===== config.mk =====
export PLATFORM = asap7
export DESIGN_NAME = lsu_store_bank_splitter
export DESIGN_NICKNAME = d
export VERILOG_FILES = /design/src/rtl/lsu_pkg.sv /design/src/rtl/lsu_bank_rotator.sv /design/src/rtl/lsu_store_bank_splitter.sv
export SDC_FILE = /design/constraint.sdc
export NUM_CORES = 1
export LEC_CHECK = 0
export BUFFER_PORTS_ARGS = -buffer_cell BUFx2_ASAP7_75t_R
export CORE_ASPECT_RATIO = 0.6
export CORE_MARGIN = 1
export CORE_UTILIZATION = 50
export CORNER = BC
export DETAILED_ROUTE_END_ITERATION = 10
export HOLD_SLACK_MARGIN = 3.0
export PLACE_DENSITY = 0.74
export SLEW_MARGIN = 20
export SYNTH_ARGS = -nofsm -noshare
export SYNTH_HDL_FRONTEND = slang
export SYNTH_SLANG_ARGS = --single-unit

===== constraint.sdc =====
# times in ps, capacitances in fF
create_clock -name i_clk -period 445 [get_ports i_clk]
set_input_delay 44.5 -clock i_clk [delete_from_list [all_inputs] [get_ports i_clk]]
set_output_delay 44.5 -clock i_clk [all_outputs]
set_load 2 [all_outputs]

===== src/rtl/lsu_pkg.sv =====
// Shared types and geometry helpers for the LSU store bank splitter.
// Optional build macro LSU_SPLIT_TRAP_EN is consumed by lsu_store_bank_splitter.
package lsu_pkg;

  localparam int unsigned LSU_DATA_W    = 32;
  localparam int unsigned LSU_NUM_BANKS = 4;
  localparam int unsigned LSU_ADDR_W    = 32;

  function automatic int unsigned row_w(input int unsigned aw,
                                        input int unsigned nb);
    return aw - $clog2(nb);
  endfunction

  function automatic int unsigned lane_cnt(input int unsigned dw);
    return dw / 8;
  endfunction

  localparam int unsigned ROW_W = row_w(LSU_ADDR_W, LSU_NUM_BANKS);

  typedef enum logic {
    IDLE  = 1'b0,
    SPLIT = 1'b1
  } split_state_e;

  typedef struct packed {
    logic [ROW_W-1:0]           row;
    logic [LSU_NUM_BANKS-1:0]   we;
    logic [8*LSU_NUM_BANKS-1:0] wdata;
    logic                       last;
  } bank_beat_t;

endpackage


===== src/rtl/lsu_bank_rotator.sv =====
// Rotates store lanes onto byte banks for a row offset and masks by byte enable.
// Produces the base-row beat (lo) and the next-row beat (hi) in one pass.
module lsu_bank_rotator
  import lsu_pkg::*;
#(
  parameter int unsigned DATA_W    = LSU_DATA_W,
  parameter int unsigned NUM_BANKS = LSU_NUM_BANKS,
  localparam int unsigned OFF_W    = $clog2(NUM_BANKS),
  localparam int unsigned LANES    = lane_cnt(DATA_W)
) (
  input  logic [OFF_W-1:0]       offset,
  input  logic [DATA_W-1:0]      wdata,
  input  logic [LANES-1:0]       byte_en,
  output logic [NUM_BANKS-1:0]   lo_we,
  output logic [8*NUM_BANKS-1:0] lo_wdata,
  output logic [NUM_BANKS-1:0]   hi_we,
  output logic [8*NUM_BANKS-1:0] hi_wdata
);

  // steer each enabled lane to its bank; carry out of the offset picks the row
  always_comb begin
    lo_we    = '0;
    lo_wdata = '0;
    hi_we    = '0;
    hi_wdata = '0;
    for (int j = 0; j < int'(LANES); j++) begin
      logic [OFF_W:0] pos;
      int             b;
      pos = {1'b0, offset} + (OFF_W+1)'(j);
      b   = int'(pos[OFF_W-1:0]);
      if (byte_en[j]) begin
        if (pos[OFF_W]) begin
          hi_we[b]          = 1'b1;
          hi_wdata[b*8 +: 8] = wdata[j*8 +: 8];
        end else begin
          lo_we[b]          = 1'b1;
          lo_wdata[b*8 +: 8] = wdata[j*8 +: 8];
        end
      end
    end
  end

endmodule


===== src/rtl/lsu_store_bank_splitter.sv =====
// Store-path aligner onto N byte banks; row-straddling stores become two beats.
// Define LSU_SPLIT_TRAP_EN to trap straddling stores instead of splitting.
module lsu_store_bank_splitter
  import lsu_pkg::*;
#(
  parameter int unsigned DATA_W    = LSU_DATA_W,
  parameter int unsigned NUM_BANKS = LSU_NUM_BANKS,
  parameter int unsigned ADDR_W    = LSU_ADDR_W,
  localparam int unsigned OFF_W    = $clog2(NUM_BANKS),
  localparam int unsigned RW       = ADDR_W - OFF_W,
  localparam int unsigned LANES    = lane_cnt(DATA_W)
) (
  input  logic                   i_clk,
  input  logic                   i_rst,
  input  logic                   i_req_valid,
  output logic                   o_req_ready,
  input  logic [ADDR_W-1:0]      i_req_addr,
  input  logic [DATA_W-1:0]      i_req_wdata,
  input  logic [LANES-1:0]       i_req_byte_en,
  output logic                   o_bank_valid,
  input  logic                   i_bank_ready,
  output logic [RW-1:0]          o_bank_row,
  output logic [NUM_BANKS-1:0]   o_bank_we,
  output logic [8*NUM_BANKS-1:0] o_bank_wdata,
  output logic                   o_bank_last,
  output logic                   o_misalign_err
);

  split_state_e state, state_n;
  bank_beat_t   out_q, out_n;
  bank_beat_t   beat_lo, beat_hi;
  logic         valid_q, valid_n;

  logic [NUM_BANKS-1:0]   lo_we, hi_we;
  logic [8*NUM_BANKS-1:0] lo_wdata, hi_wdata;
  logic [RW-1:0]          row0;
  logic                   split, active, fire, drain;

  assign row0 = i_req_addr[ADDR_W-1:OFF_W];

  lsu_bank_rotator #(
    .DATA_W    (DATA_W),
    .NUM_BANKS (NUM_BANKS)
  ) u_rot (
    .offset   (i_req_addr[OFF_W-1:0]),
    .wdata    (i_req_wdata),
    .byte_en  (i_req_byte_en),
    .lo_we    (lo_we),
    .lo_wdata (lo_wdata),
    .hi_we    (hi_we),
    .hi_wdata (hi_wdata)
  );

  assign split  = |hi_we;
  assign active = |i_req_byte_en;

  assign beat_lo = '{row: row0, we: lo_we,
                     wdata: lo_wdata, last: !split};
  assign beat_hi = '{row: row0 + RW'(1), we: hi_we,
                     wdata: hi_wdata, last: 1'b1};

  assign o_req_ready = (state == IDLE)
                     && (!valid_q || i_bank_ready)
                     && !i_rst;
  assign fire  = i_req_valid && o_req_ready;
  assign drain = valid_q && i_bank_ready;

  assign o_bank_valid = valid_q;
  assign o_bank_row   = out_q.row;
  assign o_bank_we    = out_q.we;
  assign o_bank_wdata = out_q.wdata;
  assign o_bank_last  = out_q.last;

`ifdef LSU_SPLIT_TRAP_EN
  logic err_q, err_n;
  assign o_misalign_err = err_q;
`else
  bank_beat_t pend_q, pend_n;
  assign o_misalign_err = 1'b0;
`endif

  // next-state: retire drained beats, load new request, release held beat 2
  always_comb begin
    state_n = state;
    out_n   = out_q;
    valid_n = valid_q;
`ifdef LSU_SPLIT_TRAP_EN
    err_n   = 1'b0;
`else
    pend_n  = pend_q;
`endif
    if (drain) valid_n = 1'b0;
    unique case (state)
      IDLE: begin
        if (fire && active) begin
`ifdef LSU_SPLIT_TRAP_EN
          if (split) begin
            err_n = 1'b1;
          end else begin
            out_n   = beat_lo;
            valid_n = 1'b1;
          end
`else
          out_n   = beat_lo;
          valid_n = 1'b1;
          if (split) begin
            pend_n  = beat_hi;
            state_n = SPLIT;
          end
`endif
        end
      end
      SPLIT: begin
`ifdef LSU_SPLIT_TRAP_EN
        state_n = IDLE;
`else
        if (drain) begin
          out_n   = pend_q;
          valid_n = 1'b1;
          state_n = IDLE;
        end
`endif
      end
      default: state_n = IDLE;
    endcase
  end

  // state and output registers; reset discards any pending beat
  always_ff @(posedge i_clk) begin
    if (i_rst) begin
      state   <= IDLE;
      out_q   <= '0;
      valid_q <= 1'b0;
`ifdef LSU_SPLIT_TRAP_EN
      err_q   <= 1'b0;
`else
      pend_q  <= '0;
`endif
    end else begin
      state   <= state_n;
      out_q   <= out_n;
      valid_q <= valid_n;
`ifdef LSU_SPLIT_TRAP_EN
      err_q   <= err_n;
`else
      pend_q  <= pend_n;
`endif
    end
  end

endmodule


==> results.env, run 1 <==
CLK_ROOT_BUFFER_CELL='BUFx4_ASAP7_75t_R'
SYNTH.DISTINCT_CELLS=34
WORST_SETUP_PATH_END_KIND='flip-flop'
ROUTE.DETAILED.WL_PER_INST_UM=2.596
GROUTE.USAGE.OVERALL_PCT=11.28
YOSYS.AREA.TOP_TYPE_SHARE_PCT=36.59
MAPPEDNETLISTNETS=836
CRIT_FANOUT=54
FLOORPLAN.DIE_AREA_UM2=265.2
SYNTH.CELLS.MOST_FREQUENT='DFFHQNx1_ASAP7_75t_R (127), INVx1_ASAP7_75t_R (102), OA211x2_ASAP7_75t_R (77)'
WORST_HOLD_PATH.ENDPOINT='pend_q[66]'
LAYOUT-DRIVE-GT1-SHARE_PCT=40.14
FIRST_GLOBAL_VIAS=7120
DESIGN.CORE.AREA_UM2=197.7
MAX-CAP-VIOLATIONS=0
ROUTE.VIAS.TOTAL=8078
REMAINING_ANTENNA_VIOLATION_COUNT_AFTER_ROUTING=0
PLACE.PORT_BUFFERS=140
POSTSYNTHAREAPERCELL_UM2=0.1325
PWR_DENSITY_CELL_nW_PER_UM2=10810
FINALNONFILLERCELLS=957
CLOCK_TRANSITION_AT_THE_REGISTERS_OF_THE_REPORTED_PATHS_PS=11
DRTITER0DRC=331
WORSTPATHREQUIRED_PS=492
CRITICAL_REGISTER_TO_REGISTER_PATH_STARTPOINT='state'
ROWS=40
POST-CTS-SETUP-BUFFERS=0
R2R-END='o_bank_row[23]'
GPL.FINAL_WEIGHTED_CONGESTION=0.5981
DETAILED_PLACE_HPWL_MM=1.737
IOS=142
POST-ROUTE-MIN-PERIOD_PS=338.7
FIN_HOLD_WS_PS=6.832
DRT_WL_TOTAL_MM=2.484
RR_WORST_DEPTH=4
HOLD_BUFFERS=0
INITIAL_UTILIZATION_PCT=51.19
POSTCTSRESIZEDCELLS=0
NUMPLACEDINSTANCES=925
MIN-DELAY-START='i_req_addr[31]'
SYN_AREA_UM2=101.2
CRITICAL_PATH.MAX_STAGE_DELAY_PS=75
FINAL-SETUP-VIOL-COUNT=0
ARRIVAL_PS=386
STARTPOINT='state'
VDD.IR_DROP.WORST_uV=3412
SETUP_TOTAL_NEGATIVE_SLACK_PS=0
TIMING.CRITICAL_PATH.MAX_DELAY_FAMILY='simple AND/OR/NAND/NOR gates'
CP_CELL_SEQUENCE='AND5x2 -> NOR2x2 -> BUFx3 -> AOI211x1'
CLOCK-SINKS=127
CLOCK-SKEW-FINAL_PS=3.570
MAXIMUM_NUMBER_OF_PINS_ON_ONE_NET_BEFORE_GLOBAL_ROUTE_REPAIR=72
SEQ_AREA_FRAC_SYNTH_PCT=36.59
CRITPATHBUFINV=1
DRC=0
RSZ0062_AT_GRT='false'
SYNTH.MOST_COMMON_CELL='DFFHQNx1_ASAP7_75t_R'
TIMING.SLEW.HEADROOM_PCT=35.79
ASYNCSETRESETFLOPFRACSYNTH_PCT=0
R2R_SETUP_SLACK_PS=106
WORST_SKEW_PAIR.LATE_LATENCY_PS=62
FMAX_MHz=2952
CRITICAL_PATH_CLASS='flip-flop to flip-flop'
DIE_WIDTH_UM=20.37
LAYOUT.NETS=936
NUM_ANTENNA_CELLS=0
STARTPOINT_TYPES='flip-flop'
CELL_TYPE_WITH_THE_HIGHEST_AGGREGATE_AREA_IN_THE_NETLIST='DFFHQNx1_ASAP7_75t_R'
PLACED_CELL_AREA_UM2=108.9
SYNTH_AREA_LEADERS='DFFHQNx1_ASAP7_75t_R (37%), OA211x2_ASAP7_75t_R (8.9%), AOI211x1_ASAP7_75t_R (5.2%), NAND2x1_ASAP7_75t_R (4.8%), INVx1_ASAP7_75t_R (4.4%)'
TRITONCTS='done'
TIMING.FINAL.MAX_SLEW_VIOLATIONS=0
CELL_AT_THE_SLOWEST_STAGE_OF_THE_CRITICAL_PATH='NOR2x2_ASAP7_75t_R'
RUN_STATUS='complete, no violations'
TIMING_WORST_SLEW_PIN_VALUE_PS=205.5
STDCELL_AREA_UM2=114.8
SYNTHCELLS=764
TIMING.HOLD.WORST.CLASS='input pin to flip-flop'
DOMINANTREGCELLSYNTH='DFFHQNx1_ASAP7_75t_R'
VIASPERCELL=8.441
WIRE_LENGTH_OF_THE_FIRST_GLOBAL_ROUTING_PASS_MM=3.739
YOSYS_WARNINGS=1
HTREE_NUM_LEVELS=4
FIRSTDRTPASSITERS=5
DIE-HEIGHT_UM=13.02
FINALCRITPERIODSHARE_PCT=76.11
TIMING.FINAL.HOLD_VIOLATIONS=0
HOLDPATHSTAGES=3
POSTSYNTHREGISTERBITS=127
OVERFLOW=0
LEAKAGE_nW=70.84
AREA_DELTA_SYNTH_FINAL_PCT=13.47
CLK_PATH_BUF_DEPTH=2
FIN_TOTAL_PWR_W=0.001242
CTS_INSERTED_BUFFERS=17
==> logic make-up after synthesis <==
logic type	Yosys count	share of synthesized area, %
XOR/XNOR	29	4.596
other	1	0.04322
AO/OA/AOI/OAI	267	32.91
buffers and inverters	167	9.883
AND/OR/NAND/NOR	173	15.98
flip-flops	127	36.59
==> worst reg2reg max path, stage delays in order (launching register included) <==
cell                  delay, ps
DFFHQNx2_ASAP7_75t_R         60
AND5x2_ASAP7_75t_R           67
NOR2x2_ASAP7_75t_R           85
BUFx3_ASAP7_75t_R            93
AOI211x1_ASAP7_75t_R         21
==> layer usage <==
layer	up-vias	wire, µm	global-route usage [%]
M3	764	947	17.60
M6	0	1	0
M5	2	118	3.623
M4	151	409	6.308
M2	4190	1006	28.55
M7	-	0	0
M1	2971	-	-
==> worst max path at each step <==
stage | to | slack [ps] | cells past startpoint
global route | o_bank_row[21] | 104 | 5
global placement | o_bank_we[1] | 105 | 6
CTS | o_bank_row[12] | 135 | 5
detailed placement | o_bank_we[1] | 104 | 6
finish | o_bank_row[23] | 106 | 4
floorplan | pend_q[65] | 229 | 6
==> stage by stage <==
step | setup slack, ps | util [%]
2_1_floorplan | 228.8 | -
3_3_place_gp | 104.9 | 55.06
3_5_place_dp | 104.4 | 55.06
4_1_cts | 135.3 | 58.08
5_1_grt | 103.5 | 58.08
6_report | 106.3 | 58.08
==> power breakdown <==
group	switching [W]	internal [W]
logic	0.000114	0.0000965
clock network	0.000186	0.000357
registers	0.0000157	0.000473
==> state kept, by name (all words and copies together) (netlist names) <==
register,count
o_bank_last,1
o_bank_row,30
o_bank_valid,1
o_bank_wdata,32
o_bank_we,4
pend_q,58
state,1
==> placed cells by master, fill, tap and decap left out, types with 6 or more instances in the layout <==
master / Yosys / final
AND2x2_ASAP7_75t_R: 31 / 31
AND3x1_ASAP7_75t_R: 28 / 28
AND4x1_ASAP7_75t_R: 20 / 20
AND5x1_ASAP7_75t_R: 6 / 6
AO21x1_ASAP7_75t_R: 33 / 33
AO221x1_ASAP7_75t_R: 27 / 27
AO22x1_ASAP7_75t_R: 10 / 10
AO32x1_ASAP7_75t_R: 26 / 26
AOI211x1_ASAP7_75t_R: 30 / 30
AOI21x1_ASAP7_75t_R: 28 / 28
BUFx10_ASAP7_75t_R: 0 / 16
BUFx12_ASAP7_75t_R: 0 / 6
BUFx2_ASAP7_75t_R: 48 / 143
DFFHQNx1_ASAP7_75t_R: 127 / 126
INVx1_ASAP7_75t_R: 102 / 102
NAND2x1_ASAP7_75t_R: 55 / 54
OA211x2_ASAP7_75t_R: 77 / 77
OA21x2_ASAP7_75t_R: 20 / 20
OR3x1_ASAP7_75t_R: 18 / 18
XNOR2x2_ASAP7_75t_R: 23 / 23
XOR2x2_ASAP7_75t_R: 6 / 6
==> area by class of cell <==
class,instances,area [µm²]
clock buffer,29,5.657
fill,1037,82.87
sequential,127,37.05
inverter,102,4.461
clock inverter,3,0.3208
tap,80,2.333
timing repair buffer,146,10.79
tie,1,0.04374
multi-input combinational,469,54.18
(Power assumes the default switching activity.)
==> inputs of run 2 (changes only) <==
PLACE_DENSITY = 0.77   (was 0.74)
clock period = 300 ps   (was 445 ps; I/O delays follow)
==> run 2 against run 1 <==
Wire length grew 2.5%. Largest cell class unchanged. Cell count grew 5.5%. Highest routed layer unchanged. Power grew 49%. Clock skew grew 2.2 ps. Worst hold slack lost 2.5 ps.
==> results.env, run 2 (synthesized netlist as in run 1, its figures left out) <==
MAX_REG_FLOPS=58
CLOCK-SINKS=127
NFILLCELLS=1035
CRIT_FANOUT=66
LAYOUT-DRIVE-GT1-SHARE_PCT=43.55
CTS_INSERTED_BUFFERS=17
M3ROUTEDLENGTH_UM=996
POST-PLACE-WS_PS=22.77
FMAX_MHz=3641
RUN_STATUS='complete, no violations'
DRC=0
FINALCRITPERIODSHARE_PCT=91.55
MULTI_INPUT_GATE_AREA_UM2=54.18
ROUTE.LAYER.M2.WL_UM=996
DIE_WIDTH_UM=20.37
RSZ0062_AT_GRT='false'
SETUP_TOTAL_NEGATIVE_SLACK_PS=0
CLK_PATH_BUF_DEPTH=2
REGMOSTFLOPS='pend_q'
WORSTPATHREQUIRED_PS=270
POST-ROUTE-MIN-PERIOD_PS=274.7
CELL_AT_THE_SLOWEST_STAGE_OF_THE_CRITICAL_PATH='DFFHQNx2_ASAP7_75t_R'
TIMING.SLEW.HEADROOM_PCT=29.66
NUM_ANTENNA_CELLS=0
LAYOUT.NETS=989
WORST_SETUP_PATH_END_KIND='output pin'
DRT_WL_TOTAL_MM=2.546
TIMING.FINAL.HOLD_VIOLATIONS=0
INITIAL_UTILIZATION_PCT=51.19
STARTPOINT_TYPES='flip-flop'
CRITICAL_PATH.MAX_STAGE_DELAY_PS=60
DESIGN.CORE.AREA_UM2=197.7
REGAREA_UM2=37.05
WORST_SKEW_PAIR.LATE_LATENCY_PS=64
HTREE_NUM_LEVELS=4
DRTITER0DRC=311
REMAINING_ANTENNA_VIOLATION_COUNT_AFTER_ROUTING=0
CLOCK_TRANSITION_AT_THE_REGISTERS_OF_THE_REPORTED_PATHS_PS=12
DIE-HEIGHT_UM=13.02
CP_CELL_SEQUENCE='BUFx3 -> AND3x1 -> BUFx2'
MOSTFREQUENTLAYOUTCELL='BUFx2_ASAP7_75t_R'
FLOORPLAN.DIE_AREA_UM2=265.2
CRITICAL_PATH_CLASS='flip-flop to output pin'
M4_WIRELENGTH_UM=443
TRITONCTS='done'
ROUTE.VIAS.TOTAL=8285
ROUTE.DETAILED.WL_PER_INST_UM=2.521
ROWS=40
POST-CTS-SETUP-BUFFERS=0
TIMING.HOLD.WORST.CLASS='input pin to flip-flop'
CRITPATHBUFINV=2
PWR_DENSITY_CELL_nW_PER_UM2=15560
IOS=142
MAXIMUM_NUMBER_OF_PINS_ON_ONE_NET_BEFORE_GLOBAL_ROUTE_REPAIR=72
NUMPLACEDINSTANCES=930
CLOCK-SKEW-FINAL_PS=5.723
FIN_TOTAL_PWR_W=0.001847
TIMING.CRITICAL_PATH.MAX_DELAY_FAMILY='buffers and inverters'
PLACE.PORT_BUFFERS=140
TIMING_WORST_SLEW_PIN_VALUE_PS=225.1
FINALNONFILLERCELLS=1010
VIASPERCELL=8.203
ARRIVAL_PS=245
VDD.IR_DROP.WORST_uV=5784
GROUTE.USAGE.OVERALL_PCT=11.57
FIN_UTIL_PCT=60.05
FIRSTDRTPASSITERS=5
CLK_ROOT_BUFFER_CELL='BUFx4_ASAP7_75t_R'
LEAKAGE_nW=73.61
DETAILED_PLACE_HPWL_MM=1.752
AREA_DELTA_SYNTH_FINAL_PCT=17.32
FIRST_GLOBAL_VIAS=7086
MAX-CAP-VIOLATIONS=0
WIRE_LENGTH_OF_THE_FIRST_GLOBAL_ROUTING_PASS_MM=3.815
OVERFLOW=0
GPL.FINAL_WEIGHTED_CONGESTION=0.6202
LAYOUT_COMMON_CELLS='BUFx2_ASAP7_75t_R (191), DFFHQNx1_ASAP7_75t_R (126), INVx1_ASAP7_75t_R (102)'
TIMING.FINAL.MAX_SLEW_VIOLATIONS=0
FINALWORSTSETUPSLACK_PS=25.35
FINAL-SETUP-VIOL-COUNT=0
## run 2: worst reg2reg max path: stages, from the launching register on
cell                  delay, ps
DFFHQNx2_ASAP7_75t_R         60
INVx1_ASAP7_75t_R            16
AND3x1_ASAP7_75t_R           20
BUFx3_ASAP7_75t_R            25
OR2x2_ASAP7_75t_R            55
OA211x2_ASAP7_75t_R          69
AOI211x1_ASAP7_75t_R         12
## run 2: repair_timing
item                      in CTS  in global routing
hold buffers                  44                  4
hold endpoints to repair      54                  4
resized for setup              0                  0
## run 2: where the power goes
part | internal (W) | total, W | switching (W)
Clock | 0.000515 | 0.000795 | 0.000279
Sequential | 0.000701 | 0.000724 | 0.0000234
Combinational | 0.000155 | 0.000328 | 0.000174
## run 2: cell type report
type                       count  share of cell area [%]
clock buffer                  28                   4.642
clock inverter                 4                  0.3070
inverter                     102                   3.758
multi-input combinational    469                   45.63
sequential                   127                   31.20
tap                           80                   1.965
tie                            1                 0.03684
timing repair buffer         199                   12.45
## run 2: path summary, 6_finish.rpt
| path | startpoint | endpoint | slack, ps | cells after the start |
|---|---|---|---|---|
| worst max-delay path | state | o_req_ready | 25 | 3 |
| worst min-delay path | i_req_wdata[5] | o_bank_wdata[21] | 4 | 4 |
| worst max register to register | state | o_bank_row[29] | 29 | 6 |
| worst min register to register | o_bank_row[22] | o_bank_row[22] | 40 | 1 |
## run 2: metal layers
layer	track usage [%]	part of all wire, %	up-vias
M2	30.16	39	4278
M7	0	0	-
M5	3.623	4.2	2
M4	5.936	17	132
M1	-	-	3077
M6	0	0.079	0
M3	17.80	39	796
## run 2: through the flow
step	hold slack (ps)	instance area, µm²
2_1_floorplan	39.04	101.2
4_1_cts	3.033	118.4
5_1_grt	3.039	118.7
3_5_place_dp	40.01	109.4
6_report	4.348	118.7
3_3_place_gp	40.13	109.4
==> inputs of run 3 (changes only) <==
CORE_UTILIZATION = 51   (was 50)
PLACE_DENSITY = 0.78   (was 0.77)
==> run 3 against run 2 <==
Non-clock buffer count decreased by 5. Core utilization increased by 0.36 points. Setup slack got worse by 4.1 ps. Critical path depth unchanged. Cell count decreased by 0.50%. Critical path type unchanged.
==> results.env, run 3 (synthesized netlist as in run 1, its figures left out) <==
MOSTFREQUENTLAYOUTCELL='BUFx2_ASAP7_75t_R'
IOS=142
RR_WORST_DEPTH=6
POST-ROUTE-MIN-PERIOD_PS=278.8
ROUTE.LAYER.M2.WL_UM=962
POST-PLACE-WS_PS=22.99
LEAKAGE_nW=73.00
MIN-DELAY-START='i_req_wdata[2]'
FINAL-SETUP-VIOL-COUNT=0
CLK_ROOT_BUFFER_CELL='BUFx4_ASAP7_75t_R'
WORST_SETUP_PATH_END_KIND='output pin'
CRITICAL_PATH.MAX_STAGE_DELAY_PS=63
FMAX_MHz=3587
WIRE_LENGTH_OF_THE_FIRST_GLOBAL_ROUTING_PASS_MM=3.836
CLOCK-SKEW-FINAL_PS=2.910
DRTITER0DRC=332
GPL.FINAL_WEIGHTED_CONGESTION=0.6019
DESIGN.CORE.AREA_UM2=196.0
ROUTE.VIAS.TOTAL=8234
CRITICAL_REGISTER_TO_REGISTER_PATH_STARTPOINT='state'
CLOCK_TRANSITION_AT_THE_REGISTERS_OF_THE_REPORTED_PATHS_PS=14
MAX_REG_FLOPS=58
WORST_HOLD_PATH.ENDPOINT='o_bank_wdata[18]'
REMAINING_ANTENNA_VIOLATION_COUNT_AFTER_ROUTING=0
AREA_DELTA_SYNTH_FINAL_PCT=16.97
SETUP_TOTAL_NEGATIVE_SLACK_PS=0
MAXIMUM_NUMBER_OF_PINS_ON_ONE_NET_BEFORE_GLOBAL_ROUTE_REPAIR=72
CLOCK-SINKS=127
LAYOUT_COMMON_CELLS='BUFx2_ASAP7_75t_R (185), DFFHQNx1_ASAP7_75t_R (126), INVx1_ASAP7_75t_R (102)'
DETAILED_PLACE_HPWL_MM=1.722
M4_WIRELENGTH_UM=481
ROUTE.DETAILED.WL_PER_INST_UM=2.509
OVERFLOW=0
LAYOUT-DRIVE-GT1-SHARE_PCT=43.24
TIMING.FINAL.MAX_SLEW_VIOLATIONS=0
FIN_UTIL_PCT=60.41
RUN_STATUS='complete, no violations'
ARRIVAL_PS=249
TIMING.FINAL.HOLD_VIOLATIONS=0
FIN_TOTAL_PWR_W=0.001831
CTS_INSERTED_BUFFERS=17
CLK_PATH_BUF_DEPTH=2
FIRST_GLOBAL_VIAS=7252
PLACE.PORT_BUFFERS=140
HOLDPATHSTAGES=4
CRIT_FANOUT=66
STARTPOINT_TYPES='flip-flop'
DIE-HEIGHT_UM=12.91
PWR_DENSITY_CELL_nW_PER_UM2=15470
FINALCRITPERIODSHARE_PCT=92.93
CRITICAL_PATH_CLASS='flip-flop to output pin'
POST-CTS-SETUP-BUFFERS=0
FINALWORSTSETUPSLACK_PS=21.20
REGMOSTFLOPS='pend_q'
DRC=0
FLOORPLAN.DIE_AREA_UM2=260.6
WORST_SKEW_PAIR.LATE_LATENCY_PS=62
TRITONCTS='done'
WORSTPATHREQUIRED_PS=270
DRT_WL_TOTAL_MM=2.522
DIE_WIDTH_UM=20.19
FIRSTDRTPASSITERS=4
CP_CELL_SEQUENCE='BUFx3 -> AND3x1 -> BUFx2'
GROUTE.USAGE.OVERALL_PCT=11.67
TIMING.HOLD.WORST.CLASS='input pin to flip-flop'
TIMING.SLEW.HEADROOM_PCT=46.70
R2R_SETUP_SLACK_PS=24
RSZ0062_AT_GRT='false'
HTREE_NUM_LEVELS=4
NUM_ANTENNA_CELLS=0
R2R-END='o_bank_row[18]'
CELL_AT_THE_SLOWEST_STAGE_OF_THE_CRITICAL_PATH='BUFx3_ASAP7_75t_R'
NFILLCELLS=1007
VDD.IR_DROP.WORST_uV=5292
M3ROUTEDLENGTH_UM=956
INITIAL_UTILIZATION_PCT=51.64
TIMING_WORST_SLEW_PIN_VALUE_PS=170.6
VIASPERCELL=8.193
LAYOUT.NETS=984
MAX-CAP-VIOLATIONS=0
ROWS=40
[run 3: worst max-delay path by stage]
| stage | from | endpoint |
|---|---|---|
| 6_report | state | o_req_ready |
| 5_1_grt | state | o_req_ready |
| 4_1_cts | state | o_req_ready |
| 3_5_place_dp | i_req_byte_en[1] | o_bank_we[2] |
| 3_3_place_gp | i_req_byte_en[1] | o_bank_we[2] |
| 2_1_floorplan | i_req_addr[9] | pend_q[65] |
[run 3: area by class of cell]
type / instances / area, µm² / area share [%]
flip-flops and latches: 127 / 37.05 / 31.30
clock inverters: 8 / 0.9477 / 0.8006
inverters: 102 / 4.461 / 3.769
clock buffers: 24 / 5.016 / 4.237
well taps: 80 / 2.333 / 1.971
tie cells: 1 / 0.04374 / 0.03695
repair buffers: 194 / 14.35 / 12.12
multi-input cells: 469 / 54.18 / 45.77
[run 3: critical path: cells and delay by family (launching register included)]
family                 cells  cell delay, ps
flip-flops                 1              60
AND/OR/NAND/NOR            1              36
buffers and inverters      2              79
[run 3: through the flow]
step | hold slack (ps) | cell area (µm²) | instances
after floorplan | 39.04 | 101.2 | 764
after global placement | 40.28 | 109.2 | 929
after detailed placement | 40.02 | 109.2 | 929
after CTS | 3.045 | 118.2 | 1002
after global routing | 3.011 | 118.4 | 1005
final | 4.827 | 118.4 | 1005
[run 3: repair_timing]
item / CTS / global route
hold endpoints to repair: 50 / 3
hold buffers: 41 / 3
resized for setup: 0 / 0
[run 3: per-layer routing]
layer	up-vias	track usage [%]	part of all wire [%]
M1	3067	-	-
M2	4147	30.71	38
M3	879	17.90	38
M4	139	5.624	19
M5	2	3.805	4.6
M6	0	0	0.24
M7	-	0	0
[run 3: power by group]
| part | switching (W) | internal (W) |
|---|---|---|
| logic | 0.000173 | 0.000152 |
| registers | 0.0000235 | 0.000700 |
| clock network | 0.000296 | 0.000486 |
